The PDK used here is ASAP7 with modified .lib files: the timing, capacitance and power values were changed, while the .lef, .gds and wire RC files are unchanged. All results below are for the modified .lib, and differ from what the original PDK gives.

===== config.mk =====
export PLATFORM = asap7
export DESIGN_NAME = mul_seq_ctl
export DESIGN_NICKNAME = d
export VERILOG_FILES = /design/src/rtl/mul_seq_ctl.sv
export SDC_FILE = /design/constraint.sdc
export NUM_CORES = 1
export LEC_CHECK = 0
export ABC_AREA = 1
export BUFFER_PORTS_ARGS = -buffer_cell BUFx2_ASAP7_75t_R
export CAP_MARGIN = 5
export CORE_MARGIN = 1
export CORE_UTILIZATION = 30
export CORNER = WC
export CTS_CLUSTER_DIAMETER = 30
export DETAILED_ROUTE_END_ITERATION = 12
export SKIP_LAST_GASP = 1
export SLEW_MARGIN = 20
export SYNTH_ARGS = -nofsm -noshare
export SYNTH_HDL_FRONTEND = slang
export SYNTH_SLANG_ARGS = --single-unit
export WC_NLDM_LIB_FILES = /design/modified/asap7sc7p5t_AO_RVT_SS_nldm_211120.lib /design/modified/asap7sc7p5t_INVBUF_RVT_SS_nldm_220122.lib /design/modified/asap7sc7p5t_OA_RVT_SS_nldm_211120.lib /design/modified/asap7sc7p5t_SIMPLE_RVT_SS_nldm_211120.lib /design/modified/asap7sc7p5t_SEQ_RVT_SS_nldm_220123.lib

===== constraint.sdc =====
# times in ps, capacitances in fF
create_clock -name clk -period 545 [get_ports clk]
set_clock_uncertainty 10 [all_clocks]
set_input_delay 27.25 -clock clk [delete_from_list [all_inputs] [get_ports clk]]
set_output_delay 27.25 -clock clk [all_outputs]
set_load 0.5 [all_outputs]

===== src/rtl/mul_seq_ctl.sv =====
// mul_seq_ctl: sequencing controller for the EX-stage multi-cycle multiplier
// and the HiLo register pair. It loads the operands, steps the multiplier for
// MUL_CYCLES cycles and then commits the product with a single HiLo write.
// The front of the pipeline is stalled only when a dependent instruction
// (another multiply, or an mfhi/mflo) reaches EX while a multiply is in flight.
module mul_seq_ctl #(
  parameter int MUL_CYCLES = 32,
  parameter int CNT_W      = 6
) (
  input  logic        clk,
  input  logic        rst,        // asynchronous, active-low
  input  logic        start,
  input  logic        mf_req,
  input  logic        flush,
  output logic        mul_load,
  output logic        mul_step,
  output logic        hilo_we,
  output logic        stall,
  output logic        busy,
  output logic        done,
  output logic [15:0] mul_count
);

  typedef enum logic [1:0] {
    IDLE  = 2'd0,
    LOAD  = 2'd1,
    RUN   = 2'd2,
    WRITE = 2'd3
  } state_t;

  // The step counter counts down from MUL_CYCLES-1 to 0, so RUN lasts
  // exactly MUL_CYCLES cycles.
  localparam logic [CNT_W-1:0] CNT_LOAD = CNT_W'(MUL_CYCLES - 1);

  state_t             state_q, state_d;
  logic [CNT_W-1:0]   cnt_q, cnt_d;
  logic [15:0]        mul_count_q, mul_count_d;
  logic               load_q, load_d;
  logic               step_q, step_d;
  logic               we_q, we_d;
  logic               busy_q, busy_d;

  // Saturating increment for the commit counter: holds at all-ones.
  function automatic logic [15:0] sat_inc16(input logic [15:0] v);
    return (v == 16'hFFFF) ? v : v + 16'd1;
  endfunction

  // Next-state, counter and registered-output decode.
  always_comb begin
    state_d     = state_q;
    cnt_d       = cnt_q;
    mul_count_d = mul_count_q;
    case (state_q)
      IDLE: begin
        // A flush in the same cycle as start kills the multiply before LOAD.
        if (start && !flush) begin
          state_d = LOAD;
        end
      end
      LOAD: begin
        if (flush) begin
          state_d = IDLE;
          cnt_d   = '0;
        end else begin
          state_d = RUN;
          cnt_d   = CNT_LOAD;
        end
      end
      RUN: begin
        // Flush takes priority over the natural exit to WRITE.
        if (flush) begin
          state_d = IDLE;
          cnt_d   = '0;
        end else if (cnt_q == '0) begin
          state_d = WRITE;
        end else begin
          cnt_d = cnt_q - 1'b1;
        end
      end
      WRITE: begin
        // The product is committed regardless of flush in this cycle.
        state_d     = IDLE;
        mul_count_d = sat_inc16(mul_count_q);
      end
      default: begin
        state_d = IDLE;
        cnt_d   = '0;
      end
    endcase

    // Moore outputs are decoded from the next state and registered, so the
    // ports are glitch-free and depend on state only.
    load_d = (state_d == LOAD);
    step_d = (state_d == RUN);
    we_d   = (state_d == WRITE);
    busy_d = (state_d != IDLE);
  end

  // State, counter, commit count and registered outputs; async reset to IDLE.
  always_ff @(posedge clk or negedge rst) begin
    if (!rst) begin
      state_q     <= IDLE;
      cnt_q       <= '0;
      mul_count_q <= 16'd0;
      load_q      <= 1'b0;
      step_q      <= 1'b0;
      we_q        <= 1'b0;
      busy_q      <= 1'b0;
    end else begin
      state_q     <= state_d;
      cnt_q       <= cnt_d;
      mul_count_q <= mul_count_d;
      load_q      <= load_d;
      step_q      <= step_d;
      we_q        <= we_d;
      busy_q      <= busy_d;
    end
  end

  assign mul_load  = load_q;
  assign mul_step  = step_q;
  assign hilo_we   = we_q;
  assign done      = we_q;
  assign busy      = busy_q;
  assign mul_count = mul_count_q;

  // Only dependent instructions are held; busy_q is 0 during reset, which
  // also keeps unknown request inputs from reaching the stall output.
  assign stall = busy_q & (start | mf_req);

endmodule


===== asap7_excerpts/config.mk =====
# Some lines of asap7/config.mk
# The design's config.mk overrides what is set with ?=.
export DONT_USE_CELLS          = *x1p*_ASAP7* *xp*_ASAP7*
export DONT_USE_CELLS          += SDF* ICG*
export PLACE_DENSITY ?= 0.60
export MIN_ROUTING_LAYER       ?= M2
export MIN_CLK_ROUTING_LAYER   ?= M4
export MAX_ROUTING_LAYER       ?= M7

===== asap7_excerpts/tech.lef =====
# Some lines of asap7/lef/asap7_tech_1x_201209.lef
LAYER M1
  TYPE ROUTING ;
  DIRECTION VERTICAL ;
  PITCH 0.036 ;
  WIDTH 0.018 ;
END M1
LAYER M2
  TYPE ROUTING ;
  DIRECTION HORIZONTAL ;
  WIDTH 0.018 ;
  PITCH 0.045 0.036 ;
END M2
LAYER M3
  TYPE ROUTING ;
  DIRECTION VERTICAL ;
  PITCH 0.036 ;
  WIDTH 0.018 ;
END M3
LAYER M4
  TYPE ROUTING ;
  DIRECTION HORIZONTAL ;
  PITCH 0.048 ;
  WIDTH 0.024 ;
END M4
LAYER M5
  TYPE ROUTING ;
  DIRECTION VERTICAL ;
  PITCH 0.048 ;
  WIDTH 0.024 ;
END M5
LAYER M6
  TYPE ROUTING ;
  DIRECTION HORIZONTAL ;
  PITCH 0.064 ;
  WIDTH 0.032 ;
END M6
LAYER M7
  TYPE ROUTING ;
  DIRECTION VERTICAL ;
  PITCH 0.064 ;
  WIDTH 0.032 ;
  TYPE ROUTING ;
  DIRECTION VERTICAL ;
END M7
# Some lines of asap7/lef/asap7sc7p5t_28_R_1x_220121a.lef
SITE asap7sc7p5t
  CLASS CORE ;
  SIZE 0.054 BY 0.270 ;
END asap7sc7p5t

===== asap7_excerpts/setRC.tcl =====
# Some lines of asap7/setRC.tcl
# Resistance in kohm and capacitance in fF, per um of wire. Final timing uses extracted values instead.
set_layer_rc -layer M2 -resistance 4.62311E-02 -capacitance 1.84542E-01
set_layer_rc -layer M3 -resistance 3.63251E-02 -capacitance 1.53955E-01
set_layer_rc -layer M4 -resistance 2.03083E-02 -capacitance 1.89434E-01
set_layer_rc -layer M5 -resistance 1.93005E-02 -capacitance 1.71593E-01
set_layer_rc -layer M6 -resistance 1.18619E-02 -capacitance 1.76146E-01
set_layer_rc -layer M7 -resistance 1.25311E-02 -capacitance 1.47030E-01
set_wire_rc -signal -resistance 3.23151E-02 -capacitance 1.73323E-01
set_wire_rc -clock -resistance 5.13971E-02 -capacitance 1.44549E-01

===== asap7_excerpts/modified/cells.lib =====
/* modified .lib: these are not the original PDK's values */
/* Excerpt of the modified library that the flow read. Cells: for some kinds of gate, the type with
   the most total area after synthesis (run 1). It also covers part of the worst setup path after
   layout (run 1). Some of that path's arcs have their delay table, with only the index points near
   the path's slews and loads. Further tables are examples, with their first few index points only.
   All files have the units and conditions of the first. Other cells, attributes and tables are
   omitted. */
/* /design/modified/asap7sc7p5t_AO_RVT_SS_nldm_211120.lib (modified) */
library (asap7sc7p5t_AO_RVT_SS_nldm_211120) {
  delay_model : table_lookup;
  capacitive_load_unit (1,ff);
  leakage_power_unit : "1pW";
  time_unit : "1ps";
  voltage_unit : "1V";
  nom_voltage : 0.63;
  lu_table_template (delay_template_7x7_x1) {
    variable_1 : input_net_transition;
    variable_2 : total_output_net_capacitance;
  }
  cell (AO31x2_ASAP7_75t_R) {
    area : 0.23328;
    pin (Y) {
      direction : output;
      function : "(A1 * A2 * A3) + (B)";
      timing () {
        related_pin : "A1";
        timing_sense : positive_unate;
        timing_type : combinational;
        cell_rise (delay_template_7x7_x1) {
          index_1 ("40, 80");
          index_2 ("1.44, 2.88");
          values ( \
            "42.0785, 48.1243", \
            "51.4318, 57.6445" \
          );
        }
      }
    }
    pin (A1) {
      direction : input;
      capacitance : 1.06584;
    }
    pin (A2) {
      direction : input;
      capacitance : 0.990299;
    }
    pin (A3) {
      direction : input;
      capacitance : 0.980597;
    }
    pin (B) {
      direction : input;
      capacitance : 0.893589;
    }
  }
  cell (AOI21x1_ASAP7_75t_R) {
    area : 0.11664;
    leakage_power () {
      value : 3237.7;
    }
    pin (Y) {
      direction : output;
      function : "(!A1 * !B) + (!A2 * !B)";
    }
    pin (A1) {
      direction : input;
      capacitance : 1.07063;
    }
    pin (A2) {
      direction : input;
      capacitance : 0.920766;
    }
    pin (B) {
      direction : input;
      capacitance : 1.109;
    }
  }
}
/* /design/modified/asap7sc7p5t_INVBUF_RVT_SS_nldm_220122.lib (modified) */
library (asap7sc7p5t_INVBUF_RVT_SS_nldm_211120) {
  lu_table_template (delay_template_7x7_x1) {
    variable_1 : input_net_transition;
    variable_2 : total_output_net_capacitance;
  }
  cell (BUFx2_ASAP7_75t_R) {
    area : 0.0729;
    leakage_power () {
      value : 2696.84;
    }
    pin (Y) {
      direction : output;
      function : "A";
      timing () {
        related_pin : "A";
        timing_sense : positive_unate;
        timing_type : combinational;
        cell_rise (delay_template_7x7_x1) {
          index_1 ("20, 40");
          index_2 ("1.44, 2.88, 5.76");
          values ( \
            "45.4434, 53.459, 68.1566", \
            "55.787, 63.8338, 78.5451" \
          );
        }
      }
    }
    pin (A) {
      direction : input;
      capacitance : 0.52676;
    }
  }
  cell (INVx1_ASAP7_75t_R) {
    area : 0.04374;
    leakage_power () {
      value : 1025.38;
    }
    pin (Y) {
      direction : output;
      function : "!A";
      timing () {
        related_pin : "A";
        timing_sense : negative_unate;
        timing_type : combinational;
        cell_rise (delay_template_7x7_x1) {
          index_1 ("40, 80, 160");
          index_2 ("1.44, 2.88");
          values ( \
            "29.5088, 40.5964", \
            "39.6017, 54.9164", \
            "52.6471, 74.0461" \
          );
        }
      }
    }
    pin (A) {
      direction : input;
      capacitance : 0.792909;
    }
  }
}
/* /design/modified/asap7sc7p5t_OA_RVT_SS_nldm_211120.lib (modified) */
library (asap7sc7p5t_OA_RVT_SS_nldm_211120) {
  lu_table_template (delay_template_7x7_x1) {
    variable_1 : input_net_transition;
    variable_2 : total_output_net_capacitance;
  }
  power_lut_template (power_template_7x7_x1) {
    variable_1 : input_transition_time;
    variable_2 : total_output_net_capacitance;
  }
  cell (OAI21x1_ASAP7_75t_R) {
    area : 0.11664;
    leakage_power () {
      value : 2844.72;
    }
    pin (Y) {
      direction : output;
      function : "(!A1 * !A2) + (!B)";
      timing () {
        related_pin : "A1";
        timing_sense : negative_unate;
        timing_type : combinational;
        cell_rise (delay_template_7x7_x1) {
          index_1 ("5, 10");
          index_2 ("0.72, 1.44");
          values ( \
            "16.1699, 21.1735", \
            "17.6795, 22.6593" \
          );
        }
      }
      internal_power () {
        related_pin : "B";
        when : "(!A1 * A2)";
        rise_power (power_template_7x7_x1) {
          index_1 ("5, 10, 20");
          index_2 ("0.72, 1.44, 2.88");
          values ( \
            "0.158791, 0.160778, 0.162521", \
            "0.155968, 0.157951, 0.160762", \
            "0.152162, 0.154833, 0.156706" \
          );
        }
      }
    }
    pin (A1) {
      direction : input;
      capacitance : 1.31615;
    }
    pin (A2) {
      direction : input;
      capacitance : 1.11919;
    }
    pin (B) {
      direction : input;
      capacitance : 1.49448;
    }
  }
}
/* /design/modified/asap7sc7p5t_SIMPLE_RVT_SS_nldm_211120.lib (modified) */
library (asap7sc7p5t_SIMPLE_RVT_SS_nldm_211120) {
  lu_table_template (delay_template_7x7_x1) {
    variable_1 : input_net_transition;
    variable_2 : total_output_net_capacitance;
  }
  power_lut_template (power_template_7x7_x1) {
    variable_1 : input_transition_time;
    variable_2 : total_output_net_capacitance;
  }
  cell (AND2x2_ASAP7_75t_R) {
    area : 0.08748;
    leakage_power () {
      value : 4900.86;
    }
    pin (Y) {
      direction : output;
      function : "(A * B)";
      timing () {
        related_pin : "B";
        timing_sense : positive_unate;
        timing_type : combinational;
        cell_rise (delay_template_7x7_x1) {
          index_1 ("20, 40, 80");
          index_2 ("1.44, 2.88");
          values ( \
            "37.4631, 43.9229", \
            "44.6361, 51.0696", \
            "55.1402, 61.7636" \
          );
        }
      }
      internal_power () {
        related_pin : "B";
        rise_power (power_template_7x7_x1) {
          index_1 ("5, 10");
          index_2 ("1.44, 2.88");
          values ( \
            "0.0999706, 0.104327", \
            "0.098748, 0.102815" \
          );
        }
      }
    }
    pin (A) {
      direction : input;
      capacitance : 0.545945;
    }
    pin (B) {
      direction : input;
      capacitance : 0.598273;
    }
  }
  cell (NAND2x1_ASAP7_75t_R) {
    area : 0.08748;
    leakage_power () {
      value : 1713.43;
    }
    pin (Y) {
      direction : output;
      function : "(!A) + (!B)";
      timing () {
        related_pin : "A";
        timing_sense : negative_unate;
        timing_type : combinational;
        cell_rise (delay_template_7x7_x1) {
          index_1 ("5, 10, 20");
          index_2 ("0.72, 1.44, 2.88");
          values ( \
            "22.4933, 29.6257, 43.5898", \
            "24.9641, 32.1576, 46.1797", \
            "30.2801, 37.43, 51.4525" \
          );
        }
      }
    }
    pin (A) {
      direction : input;
      capacitance : 0.934148;
    }
    pin (B) {
      direction : input;
      capacitance : 0.933688;
    }
  }
  cell (NOR2x1_ASAP7_75t_R) {
    area : 0.08748;
    leakage_power () {
      value : 1595.99;
    }
    pin (Y) {
      direction : output;
      function : "(!A * !B)";
      timing () {
        related_pin : "A";
        timing_sense : negative_unate;
        timing_type : combinational;
        cell_rise (delay_template_7x7_x1) {
          index_1 ("5, 10, 20");
          index_2 ("0.72, 1.44");
          values ( \
            "24.4032, 32.5409", \
            "27.2594, 35.4574", \
            "32.2039, 40.4631" \
          );
        }
      }
    }
    pin (A) {
      direction : input;
      capacitance : 1.16585;
    }
    pin (B) {
      direction : input;
      capacitance : 1.18501;
    }
  }
  cell (OR3x1_ASAP7_75t_R) {
    area : 0.08748;
    leakage_power () {
      value : 1766.56;
    }
    pin (Y) {
      direction : output;
      function : "(A) + (B) + (C)";
      timing () {
        related_pin : "A";
        timing_sense : positive_unate;
        timing_type : combinational;
        cell_rise (delay_template_7x7_x1) {
          index_1 ("5, 10, 20");
          index_2 ("0.72, 1.44, 2.88");
          values ( \
            "36.1915, 45.3601, 62.9291", \
            "39.4725, 48.6862, 66.3379", \
            "46.0156, 55.1804, 72.6315" \
          );
        }
      }
    }
    pin (A) {
      direction : input;
      capacitance : 0.757867;
    }
    pin (B) {
      direction : input;
      capacitance : 0.705046;
    }
    pin (C) {
      direction : input;
      capacitance : 0.705765;
    }
  }
  cell (TIEHIx1_ASAP7_75t_R) {
    area : 0.04374;
    leakage_power () {
      value : 1.92977;
    }
    pin (H) {
      direction : output;
      function : "1";
    }
  }
  cell (XOR2x2_ASAP7_75t_R) {
    area : 0.16038;
    leakage_power () {
      value : 6615.98;
    }
    pin (Y) {
      direction : output;
      function : "(A * !B) + (!A * B)";
      timing () {
        related_pin : "A";
        timing_sense : positive_unate;
        timing_type : combinational;
        when : "!B";
        cell_rise (delay_template_7x7_x1) {
          index_1 ("5, 10");
          index_2 ("1.44, 2.88");
          values ( \
            "51.8346, 61.4154", \
            "54.1202, 63.6805" \
          );
        }
      }
    }
    pin (A) {
      direction : input;
      capacitance : 0.8642;
    }
    pin (B) {
      direction : input;
      capacitance : 0.919179;
    }
  }
}
/* /design/modified/asap7sc7p5t_SEQ_RVT_SS_nldm_220123.lib (modified) */
library (asap7sc7p5t_SEQ_RVT_SS_nldm_220123) {
  lu_table_template (delay_template_7x7) {
    variable_1 : input_net_transition;
    variable_2 : total_output_net_capacitance;
  }
  power_lut_template (passive_power_template_7x1) {
    variable_1 : input_transition_time;
  }
  cell (DFFASRHQNx1_ASAP7_75t_R) {
    area : 0.37908;
    leakage_power () {
      value : 4805.27;
    }
    pin (QN) {
      direction : output;
      function : "IQN";
      timing () {
        related_pin : "CLK";
        timing_sense : non_unate;
        timing_type : rising_edge;
        cell_fall (delay_template_7x7) {
          index_1 ("80, 160");
          index_2 ("1.44, 2.88");
          values ( \
            "132.428, 149.058", \
            "150.756, 167.38" \
          );
        }
      }
    }
    pin (CLK) {
      direction : input;
      capacitance : 0.48172;
      internal_power () {
        when : "(!D * !RESETN * !SETN * !QN)";
        rise_power (passive_power_template_7x1) {
          index_1 ("5, 10");
          values ( \
            "0.133729, 0.132738" \
          );
        }
      }
    }
    pin (D) {
      direction : input;
      capacitance : 0.58587;
    }
    pin (RESETN) {
      direction : input;
      capacitance : 0.781468;
    }
    pin (SETN) {
      direction : input;
      capacitance : 1.13932;
    }
    ff (IQN,IQNN) {
      clear : "!SETN";
      clocked_on : "CLK";
      next_state : "!D";
      preset : "!RESETN";
    }
  }
}

# results with the modified .lib
Yosys cells after proc, flatten, opt, wreduce, memory -nomap -nowiden
Cells that the tools add are included.
- $add $sub $neg: 2
- equal/unequal tests: 8
- muxes and demuxes: 9
- bitwise gates (word level): 3
- reduce and logical (&&, ||, !) cells: 8
- operators with widths (kind ; number):
    $add 16x1->16 const B ; 1
    $eq 16x16->1 const B ; 1
    $mux 6 ; 2
    $pmux 6 s2 ; 1
    $eq 2x2->1 const B ; 4
    $mux 2 ; 4
    $pmux 2 s4 ; 1
    $logic_not 6->1 ; 1
    $sub 6x1->6 const B ; 1
    $mux 5 ; 1
    $eq 2x1->1 const B ; 2
    $reduce_and 2->1 ; 2
    $reduce_bool 2->1 ; 2
    $ne 3x3->1 const B ; 1
    $logic_not 2->1 ; 1
    $and 1x1->1 ; 1
    $logic_and 1x1->1 ; 1
    $logic_not 1->1 ; 1
    $not 1->1 ; 1
    $or 1x1->1 ; 1
- flip-flop bits (word level): 28
- input bits: 5
- output and inout port bits: 22
- logic and storage cells: 37

Depth between registers and ports, before layout
Gate-level depths: netlist (run 1).
- depth in word-level cells: 5
- depth in mapped cells: 8
- mapped depth without buffers: 8

Worst setup path after synthesis (run 1)
OpenSTA, ideal clock, no wires.
- kind: flip-flop to flip-flop
- start: reg mul_count_q[0], in the netlist mul_count[0]
- end: reg mul_count_q[12], in the netlist mul_count[12]
- setup time: 40.8 ps
- arrival: 485.2 ps
- required time: 494.2 ps
- setup slack: 9.0 ps
- cell stages (with the launch flop): 8
- path buffers: 0
- clock period less this slack: 536.0 ps
- cells stage by stage: DFFASRHQNx1 -> INVx2 -> AND2x2 -> AND2x4 -> AND3x2 -> AOI21x1 -> NAND2x1 -> AND2x2
- word-level cells in the longest chain between the ends: 3
- elaborated cells between the ends (all ways): 4
- those cells by class: 1 x add/sub; 1 x eq/ne; 1 x bitwise; 1 x reduce/logical
- RTL lines (what ; RTL line ; RTL):
    start: declaration ; 37 ; logic [15:0] mul_count_q, mul_count_d;
    start signal: assignment ; 112 ; mul_count_q <= mul_count_d;
    parallel branches: the longest is 3 deep, another holds $add 16x1->16 ; - ;
Several ways; the timed one is not identified.
A chain may end at the register's enable or synchronous reset.

Final worst setup path (run 1)
- start: reg mul_count_q[9], in the netlist mul_count[9]
- end: reg mul_count_q[13], in the netlist mul_count[13]
Same word-level chain as after synthesis.

Use of the excerpt's cells after synthesis (run 1)
- instances and area (cell ; number ; total area (µm²)):
    DFFASRHQNx1 ; 28 ; 10.614
    OAI21x1 ; 19 ; 2.216
    AND2x2 ; 23 ; 2.012
    INVx1 ; 24 ; 1.050
    NAND2x1 ; 11 ; 0.962
    XOR2x2 ; 6 ; 0.962
    AOI21x1 ; 5 ; 0.583
    AO31x2 ; 2 ; 0.467
    BUFx2 ; 5 ; 0.364
    NOR2x1 ; 4 ; 0.350
    OR3x1 ; 1 ; 0.087
    TIEHIx1 ; 1 ; 0.044
    types not in the excerpt (14) ; 50 ; 5.088
    total ; 179 ; 24.801

Worst setup path after layout (run 1), arc by arc
Extracted parasitics: loads include the wires, and delays are computed at the effective capacitance, not at the whole load.
- kind: flip-flop to flip-flop
- launch clock arrival: 129.6 ps
- arc by arc (cell ; pins ; edge in and out ; wire delay to the input (ps) ; input transition (ps) ; fanout ; load (fF) ; arc delay (ps)):
    DFFASRHQNx1 ; CLK->QN ; rise->fall ; 0.0 ; 126.2 ; 2 ; 2.00 ; 149.4
    INVx1 ; A->Y ; fall->rise ; 0.2 ; 60.5 ; 2 ; 1.77 ; 37.6
    AND2x2 ; B->Y ; rise->rise ; 0.1 ; 45.9 ; 2 ; 1.47 ; 46.3
    AND2x2 ; A->Y ; rise->rise ; 0.1 ; 21.9 ; 4 ; 3.08 ; 44.6
    AND3x2 ; C->Y ; rise->rise ; 0.2 ; 34.1 ; 3 ; 3.10 ; 62.5
    BUFx2 ; A->Y ; rise->rise ; 0.2 ; 39.5 ; 4 ; 4.04 ; 69.3
    AO31x2 ; A1->Y ; rise->rise ; 0.4 ; 54.2 ; 1 ; 0.60 ; 41.8
    AND2x2 ; A->Y ; rise->rise ; 0.0 ; 16.6 ; 1 ; 0.62 ; 32.2
- arrival: 614.6 ps
- required time: 640.2 ps
- setup slack: 25.6 ps

# results with the modified .lib
==> results of run 1 <==
==> power breakdown <==
part	leakage, nW	internal, mW	switching, mW	total (mW)
combinational	549	0.0163	0.0260	0.0429
sequential	65.8	0.0272	0.00818	0.0355
clock	5.58	0.00459	0.0164	0.0210
==> cell type report <==
cell class                      count  area, um2
Fill cell                         427       48.1
Multi-Input combinational cell    111       12.2
Sequential cell                    28       10.6
Timing Repair Buffer               58       4.40
Tap cell                           66       1.92
Inverter                           34       1.66
Tie cell                           28       1.22
Clock buffer                        3      0.219
Clock inverter                      1     0.0729
==> final timing paths <==
check | startpoint | slack [ps] | end | depth (start not counted)
min in group asynchronous | rst | 30 | cnt_q[2] | 5
worst max-delay path | mul_count[9] | 26 | mul_count[13] | 7
worst min register to register | mul_count[9] | 88 | mul_count[9] | 1
max in group asynchronous | rst | 434 | mul_count[12] | 5
worst min-delay path | flush | 12 | cnt_q[5] | 5
worst max register to register | mul_count[9] | 26 | mul_count[13] | 7
==> critical path, delay by kind of cell (launching register included) <==
family          cells  cell delay [ps]
simple gates        4              186
flops               1              149
buf+inv             2              107
compound gates      1               42
==> routing by layer <==
metal / GRT usage [%] / vias up / routed length [um]
M1: - / 714 / -
M2: 11.4 / 977 / 197
M3: 8.93 / 57 / 208
M4: 1.54 / 14 / 29
M5: 1.33 / 0 / 11
M6: 0 / 0 / 0
M7: 0 / - / 0
==> timing repair <==
| item | in CTS | in global routing |
|---|---|---|
| setup endpoints to repair | 8 | 3 |
| pin swaps | 1 | 0 |
| setup buffers | 2 | 0 |
| hold buffers | 9 | 0 |
| hold endpoints to repair | 18 | 0 |
| resized for setup | 0 | 1 |
| cloned | 1 | 0 |
==> metrics by stage <==
| stage | worst slack [ps] | total power [mW] | utilization, % | instance area [um2] | instances |
|---|---|---|---|---|---|
| finish | 25.6 | 0.0994 | 40.2 | 32.3 | 329 |
| global route | 4.50 | 0.106 | 40.2 | 32.3 | 329 |
| CTS | 10.1 | 0.101 | 40.2 | 32.3 | 329 |
| detailed placement | 17.9 | 0.0779 | 38.6 | 31.0 | 313 |
| global placement | 22.7 | 0.0780 | 38.6 | 31.0 | 313 |
| floorplan | 8.97 | 0.0663 | - | 26.0 | 206 |
==> logic make-up (layout without fill, tap and decap cells) <==
logic type / count (synthesis) / in the layout / synth area share [%]
AND/OR/NAND/NOR: 58 / 58 / 21.5
other: 1 / 28 / 0.176
XOR/XNOR: 7 / 7 / 4.53
AO/OA/AOI/OAI: 45 / 46 / 22.5
buffers and inverters: 40 / 96 / 8.52
flip-flops: 28 / 28 / 42.8
==> state kept, by name, summed over array words and instances (netlist names) <==
name and flops:
state_q 2, done 1, busy 1, mul_count 16, cnt_q 6, mul_step 1
mul_load 1
==> cells in the mapped netlist, drive strengths merged <==
cell type  count
INV           34
DFFASRHQN     28
AND2          24
OAI21         19
AND3          14
NAND2         11
BUF            6
OAI22          6
XOR2           6
AO21           5
AOI21          5
OA21           5
NOR2           4
AND4           2
AO31           2
AOI211         2
NAND3          2
AOI22          1
OR3            1
TIEHI          1
XNOR2          1
==> flow_summary.toml, run 1 <==
[worst_setup_path]
slowest_delay_ps = 149
arrival_ps = 615
startpoint_type = "flop"
path_class = "flop to flop"
crit_top_cell = "AND2x2"
path_max_fanout = 4
worstPathCellList = "INVx1 -> AND2x2 -> AND2x2 -> AND3x2 -> BUFx2 -> AO31x2 -> AND2x2"
critPathCaptureType = "flop"
cp.required_ps = 640
crit_path_top_delay_cell = "DFFASRHQNx1"

[floorplanning]
initial_utilization_pct = 30.9
fp.dieH_um = 11.1
ios = 27
dieWidth_um = 11.1
core_um2 = 80.4
num_rows = 33
die_area_um2 = 123

[power_and_ir_drop]
power.density_mw_per_mm2 = 3080
p_leak_nw = 620
vdd_ir_drop_max_uv = 832

[cells_and_area]
drive_gt1_share_pct = 42.6
nets = 269
area_delta_synth_final_pct = 30.2
final_common_cell = "BUFx2"
antenna_cells = 0
layout_common_cells = "BUFx2, DFFASRHQNx1, TIEHIx1"

[sta]
finalSetupViolations = 0
rsz0062_at_grt = "no"
fin_tns_setup_ps = 0
fin_crit_sh_pct = 95.3
tightest_slew_ps = 142
slew-limit-headroom_pct = 55.5
holdWs_ps = 12.4
hold_viol_final = 0
fin_crit_ps = 519
fmax_mhz = 1930
slew_viol_final = 0

[min_path]
hold_class = "primary input to flop"

[drt]
via_count = 1762
wirelength_um = 445
ant_nets = 0
viasPerCell = 5.36
first_iter_violations = 25
drcViolationCount = 0
drtPass1Iterations = 3
wl_per_cell_um = 1.35

[global_route]
grt_pass1_wl_um = 762
grt_max_degree = 17
grtUsageTotal_pct = 4.74
grt.overflow.total = 0
grt_pass1_vias = 1725

[logic_synthesis]
syn_inst = 179
synth_top_area_share_pct = 42.8
syn-cell-area_um2 = 24.8
synth_area_leaders = "DFFASRHQNx1, OAI21x1, AND2x2, AND3x1, INVx1"
yosysWarnings = 1
synth_largest_area_cell = "DFFASRHQNx1"
yosysUniqueCellTypes = 26
yosys_register_bits = 28
syn_avg_cell_area_um2 = 0.139
yosysSeqAreaShare_pct = 42.8

[placement]
post-dp-hpwl_um = 342
io_buffers = 26
gp_congestion = 0.502

[cts]
cts_root_buf = "BUFx2"
cts_tree = "done"
cts.htree.levels = 1
clk_latency_ps = 131
cts.sinks = 28
cts_max_path_buffers = 2
numCtsBuffers = 3
path_clk_slew_ps = 126

[job]
cap_violations = 0

[outcome]
status = "finished, final reports clean"
(Power assumes the default switching activity.)
==> inputs of run 2 (changes only) <==
--- a/config.mk
+++ b/config.mk
@@ -5,7 +5,6 @@
 export SDC_FILE = /design/constraint.sdc
 export NUM_CORES = 1
 export LEC_CHECK = 0
-export ABC_AREA = 1
 export BUFFER_PORTS_ARGS = -buffer_cell BUFx2_ASAP7_75t_R
 export CAP_MARGIN = 5
 export CORE_MARGIN = 1
@@ -13,7 +12,6 @@
 export CORNER = WC
 export CTS_CLUSTER_DIAMETER = 30
 export DETAILED_ROUTE_END_ITERATION = 12
-export SKIP_LAST_GASP = 1
 export SLEW_MARGIN = 20
 export SYNTH_ARGS = -nofsm -noshare
 export SYNTH_HDL_FRONTEND = slang
# results with the modified .lib
==> run 2 against run 1 <==
- the flow now finishes with violations (setup timing)
- clock power hardly changed
- via count is 12% lower
- fmax is 24% lower
- clock-buffer cell count is 1 higher
- combinational power is 9.1% lower
- core utilization is 2.6 points higher
==> flow_summary.toml, run 2 <==
[logic_synthesis]
yosys_register_bits = 28
ys_async_sr_fraction_pct = 100
syn-cell-area_um2 = 21.6
synth-main-ff-cell = "DFFASRHQNx1"
yosysWarnings = 1
yosysUniqueCellTypes = 27
synth_fa_ha_area_share_pct = 0
yosysSeqAreaShare_pct = 49.2
synth_top_area_share_pct = 49.2
yosysMostFrequentCell = "INVx1"
synth_comb_area_leader = "simple AND/OR/NAND/NOR gates"
netlist_top_cells_count = "INVx1, DFFASRHQNx1, XNOR2x2"
syn_avg_cell_area_um2 = 0.145
syn_inst = 149
synth_xor_xnor_area_share_pct = 9.79
yosys.area_share.simple_pct = 21.7
synth_compound_area_share_pct = 9.79
synth_largest_area_cell = "DFFASRHQNx1"
synth_area_leaders = "DFFASRHQNx1, XNOR2x2, INVx1, AND4x1, NOR2x1"

[placement]
dp_cells = 287
post-dp-hpwl_um = 301
io_buffers = 26
gp_congestion = 0.532
dpl_worst_slack_ps = -143

[worst_setup_path]
cp.required_ps = 644
crit_path_top_delay_cell = "OR4x2"
path_class = "flop to flop"
startpoint_type = "flop"
arrival_ps = 781
cp_num_buf_inv = 0
crit_family = "simple AND/OR/NAND/NOR gates"
slowest_delay_ps = 164
path_max_fanout = 4
critPathCaptureType = "flop"
crit_top_cell = "OR4x2"
worstPathCellList = "OR4x2 -> OR4x2 -> OR3x1 -> XNOR2x2"

[cells_and_area]
final_common_cell = "BUFx2"
multiInputGateArea_um2 = 9.07
nets = 252
finalNonFillerCells = 308
nFillCells = 405
layout_common_cells = "BUFx2, INVx1, DFFASRHQNx1, TIEHIx1, XNOR2x2"
seqCellArea_um2 = 10.6
area_delta_synth_final_pct = 39.6
drive_gt1_share_pct = 43.1
antenna_cells = 0
largest_register_ff_count = 16

[power_and_ir_drop]
power_uw = 94.5
power.density_mw_per_mm2 = 3140
p_leak_nw = 524
vdd_ir_drop_max_uv = 927

[global_route]
grt_pass1_vias = 1495
grt.overflow.total = 0
grtUsageTotal_pct = 4.50
grt_max_degree = 29
grt_pass1_wl_um = 645

[sta]
holdWs_ps = 18.9
fin_crit_sh_pct = 125
fin_crit_ps = 682
slew-limit-headroom_pct = 35.4
setup_ws_ps = -137
slew_viol_final = 0
finalSetupViolations = 16
rsz0062_at_grt = "yes"
hold_viol_final = 0
tightest_slew_ps = 207
fmax_mhz = 1470

[drt]
first_iter_violations = 39
viasPerCell = 5.01
ant_nets = 0
wl_per_cell_um = 1.23
drcViolationCount = 0
wirelength_um = 380
via_count = 1543
drtPass1Iterations = 4

[cts]
cts_root_buf = "BUFx2"
cts.htree.levels = 1
cts.sinks = 28
path_clk_slew_ps = 116
clk_latency_ps = 125
cts_max_path_buffers = 2
cts_tree = "done"
numCtsBuffers = 3

[job]
cap_violations = 0

[floorplanning]
fp.dieH_um = 10.5
ios = 27
core_um2 = 70.5
num_rows = 31
initial_utilization_pct = 30.6
dieWidth_um = 10.5
die_area_um2 = 110

[min_path]
hold_class = "primary input to asynchronous set/reset pin"

[outcome]
violations = "setup timing"
status = "complete, but fails checks"
## run 2: cell types whose count changed after synthesis, sizes merged, moves of 3 or more
| cell | change |
|---|---|
| AND4 | +6 |
| XNOR2 | +12 |
| NOR2 | +5 |
| INV | -3 |
| AND3 | -7 |
| OAI22 | -6 |
| OR4 | +7 |
| OAI21 | -18 |
| OR3 | +3 |
| NAND2 | -5 |
| XOR2 | -6 |
| AND2 | -21 |
## run 2: kinds of logic (layout without fill, tap and decap cells)
logic type	after synthesis	count (layout)
xor+xnor	13	13
compound gates	19	19
simple gates	49	49
flops	28	28
other cells	1	28
buf+inv	39	109
## run 2: worst reg2reg max path, stage delays in order (launching register included)
cell         delay (ps)
DFFASRHQNx1         140
OR4x2               155
OR4x2               164
OR3x1               114
XNOR2x2              83
## run 2: final timing paths
check                        startpoint       endpoint  slack [ps]  depth (start not counted)
max in group asynchronous           rst  mul_count[13]         444                          4
hold / removal                      rst       cnt_q[2]          19                          4
setup / recovery           mul_count[2]  mul_count[13]        -137                          4
setup reg to reg           mul_count[2]  mul_count[13]        -137                          4
min in group clk                  flush       cnt_q[2]          34                          5
hold reg to reg                cnt_q[5]       cnt_q[5]         113                          2
## run 2: report_power, final
part	switching (mW)	total (mW)	internal [mW]
clock	0.0148	0.0210	0.00617
combinational	0.0217	0.0390	0.0169
sequential	0.00692	0.0345	0.0275
total	0.0434	0.0945	0.0506
## run 2: routing by layer
layer	vias to the layer above	part of all wire, %	track usage [%]	routed length [um]
M7	-	0	0	0
M1	641	-	-	-
M6	0	0	0	0
M4	18	6.8	0.955	26
M5	0	4.5	2.03	17
M2	822	40	9.92	153
M3	62	48	9.09	183
## run 2: final cells by class
class	count	share of cell area, %
inverter	31	4.55
multi-input combinational	81	30.1
clock buffer	4	1.11
timing repair buffer	74	19.0
tie	28	4.06
sequential	28	35.2
tap	62	6.00
## run 2: repair_timing
item | in CTS | in global routing
endpoints found under the hold margin | 36 | 0
setup buffers | 6 | 4
endpoints found under the setup margin | 18 | 17
hold buffers | 8 | 0
pin swaps | 7 | 5
resized for setup | 4 | 6
## run 2: metrics by stage
step	area (um2)	setup TNS (ps)	util (%)
2_1_floorplan	22.9	-2028	-
3_3_place_gp	28.3	-1735	40.2
3_5_place_dp	28.3	-1834	40.2
4_1_cts	29.8	-1698	42.3
5_1_grt	30.1	-1968	42.7
6_report	30.1	-1738	42.7
==> inputs of run 3 (changes only) <==
==> constraint.sdc (replaced) <==
# times in ps, capacitances in fF
create_clock -name clk -period 878 [get_ports clk]
set_clock_uncertainty 10 [all_clocks]
set_input_delay 43.9 -clock clk [delete_from_list [all_inputs] [get_ports clk]]
set_output_delay 43.9 -clock clk [all_outputs]
set_load 0.5 [all_outputs]
# results with the modified .lib
==> run 3 against run 2 <==
- the run now ends clean
- core utilization down 4.2 points
- clock power down 38%
- sequential cell count unchanged
- critical path type unchanged
- fmax down 13%
- setup slack better by 230 ps
- critical path depth unchanged
- power down 41%
==> flow_summary.toml, run 3 (synthesis gave the netlist of run 2 again) <==
[drt]
via_count = 1474
first_iter_violations = 20
drcViolationCount = 0
viasPerCell = 5.38
wl_per_cell_um = 1.34
wirelength_um = 368
drtPass1Iterations = 2
ant_nets = 0

[power_and_ir_drop]
power.density_mw_per_mm2 = 2050
vdd_ir_drop_max_uv = 529
p_leak_nw = 427

[worst_setup_path]
critPathCaptureType = "flop"
r2r-start = "mul_count[1]"
cp.required_ps = 958
startpoint = "mul_count[1]"
critPathCapture = "mul_count[8]"
rr_endpoint = "mul_count[8]"
arrival_ps = 865
r2r_slack_ps = 93
startpoint_type = "flop"
path_class = "flop to flop"
rr_worst_depth = 4
path_max_fanout = 12

[placement]
gp_congestion = 0.538
place_area_um2 = 26.2
dpl_worst_slack_ps = 110
io_buffers = 26
dp_cells = 261
post-dp-hpwl_um = 291

[cells_and_area]
final_common_cell = "BUFx2"
largest_register_ff_count = 16
finalNonFillerCells = 274
drive_gt1_share_pct = 32.5
area_delta_synth_final_pct = 25.9
nets = 218
layout_common_cells = "BUFx2, INVx1, DFFASRHQNx1, TIEHIx1, XNOR2x2"
nFillCells = 401
stdcell_area_um2 = 27.2
antenna_cells = 0

[cts]
path_clk_slew_ps = 115
postCtsSetupRepairBufs = 0
cts_resized = 0
cts_max_path_buffers = 2
cts_root_buf = "BUFx2"
cts.htree.levels = 1
clk_latency_ps = 126
cts.sinks = 28
cts_tree = "done"
numCtsBuffers = 3

[sta]
slew_viol_final = 0
setup_ws_ps = 93.0
fin_tns_setup_ps = 0
fin_crit_sh_pct = 89.4
hold_viol_final = 0
finalSetupViolations = 0
rsz0062_at_grt = "no"
tightest_slew_ps = 192
fmax_mhz = 1270
slew-limit-headroom_pct = 40.0
fin_crit_ps = 785

[min_path]
hold_class = "primary input to asynchronous set/reset pin"

[global_route]
grt_max_degree = 18
grtUsageTotal_pct = 4.24
grt_pass1_vias = 1359
grt_pass1_wl_um = 611
grt.overflow.total = 0

[floorplanning]
core_um2 = 70.5
num_rows = 31
fp.dieH_um = 10.5
die_area_um2 = 110
initial_utilization_pct = 30.6
ios = 27
dieWidth_um = 10.5

[job]
cap_violations = 0

[outcome]
status = "finished, final reports clean"
## run 3: metal layers
metal	GRT usage (%)	routed length, um	up-vias
M7	0	0	-
M6	0	0	0
M5	2.14	19	0
M4	1.07	30	20
M3	8.26	177	68
M2	9.34	141	812
M1	-	-	574
## run 3: how the worst min path moves through the flow
stage,slack [ps],start,to
finish,17,rst,mul_step
global route,21,rst,mul_step
CTS,19,rst,mul_step
detailed placement,64,rst,mul_step
global placement,64,rst,mul_step
floorplan,0.9,rst,busy
## run 3: cell type report
class	count	area, um2	area share [%]
clock buffer	4	0.335	1.23
inverter	31	1.36	4.99
multi-input combinational	81	8.92	32.8
sequential	28	10.6	39.0
tap	62	1.81	6.65
tie	28	1.22	4.50
timing repair buffer	40	2.93	10.8
## run 3: metrics by stage
stage | power [mW] | hold slack [ps] | utilization, %
global route | 0.0586 | 20.6 | 38.6
detailed placement | 0.0427 | 64.4 | 37.2
floorplan | 0.0380 | 0.850 | -
global placement | 0.0425 | 63.9 | 36.9
CTS | 0.0563 | 18.6 | 38.6
finish | 0.0558 | 16.8 | 38.6
## run 3: worst max-delay path, cell delays in order, from the launching register on
cell	delay, ps
DFFASRHQNx1	166
OR4x2	176
OR4x2	210
NAND3x1	109
XNOR2x1	79
## run 3: what timing repair did
item                       4_1_cts  5_1_grt
hold buffers                     9        0
hold endpoints to repair        20        0
setup endpoints to repair        0        0
## run 3: power breakdown
part	total [mW]	switching, mW	internal, mW
Clock	0.0131	0.00926	0.00383
Sequential	0.0232	0.00602	0.0171
Combinational	0.0195	0.0109	0.00827
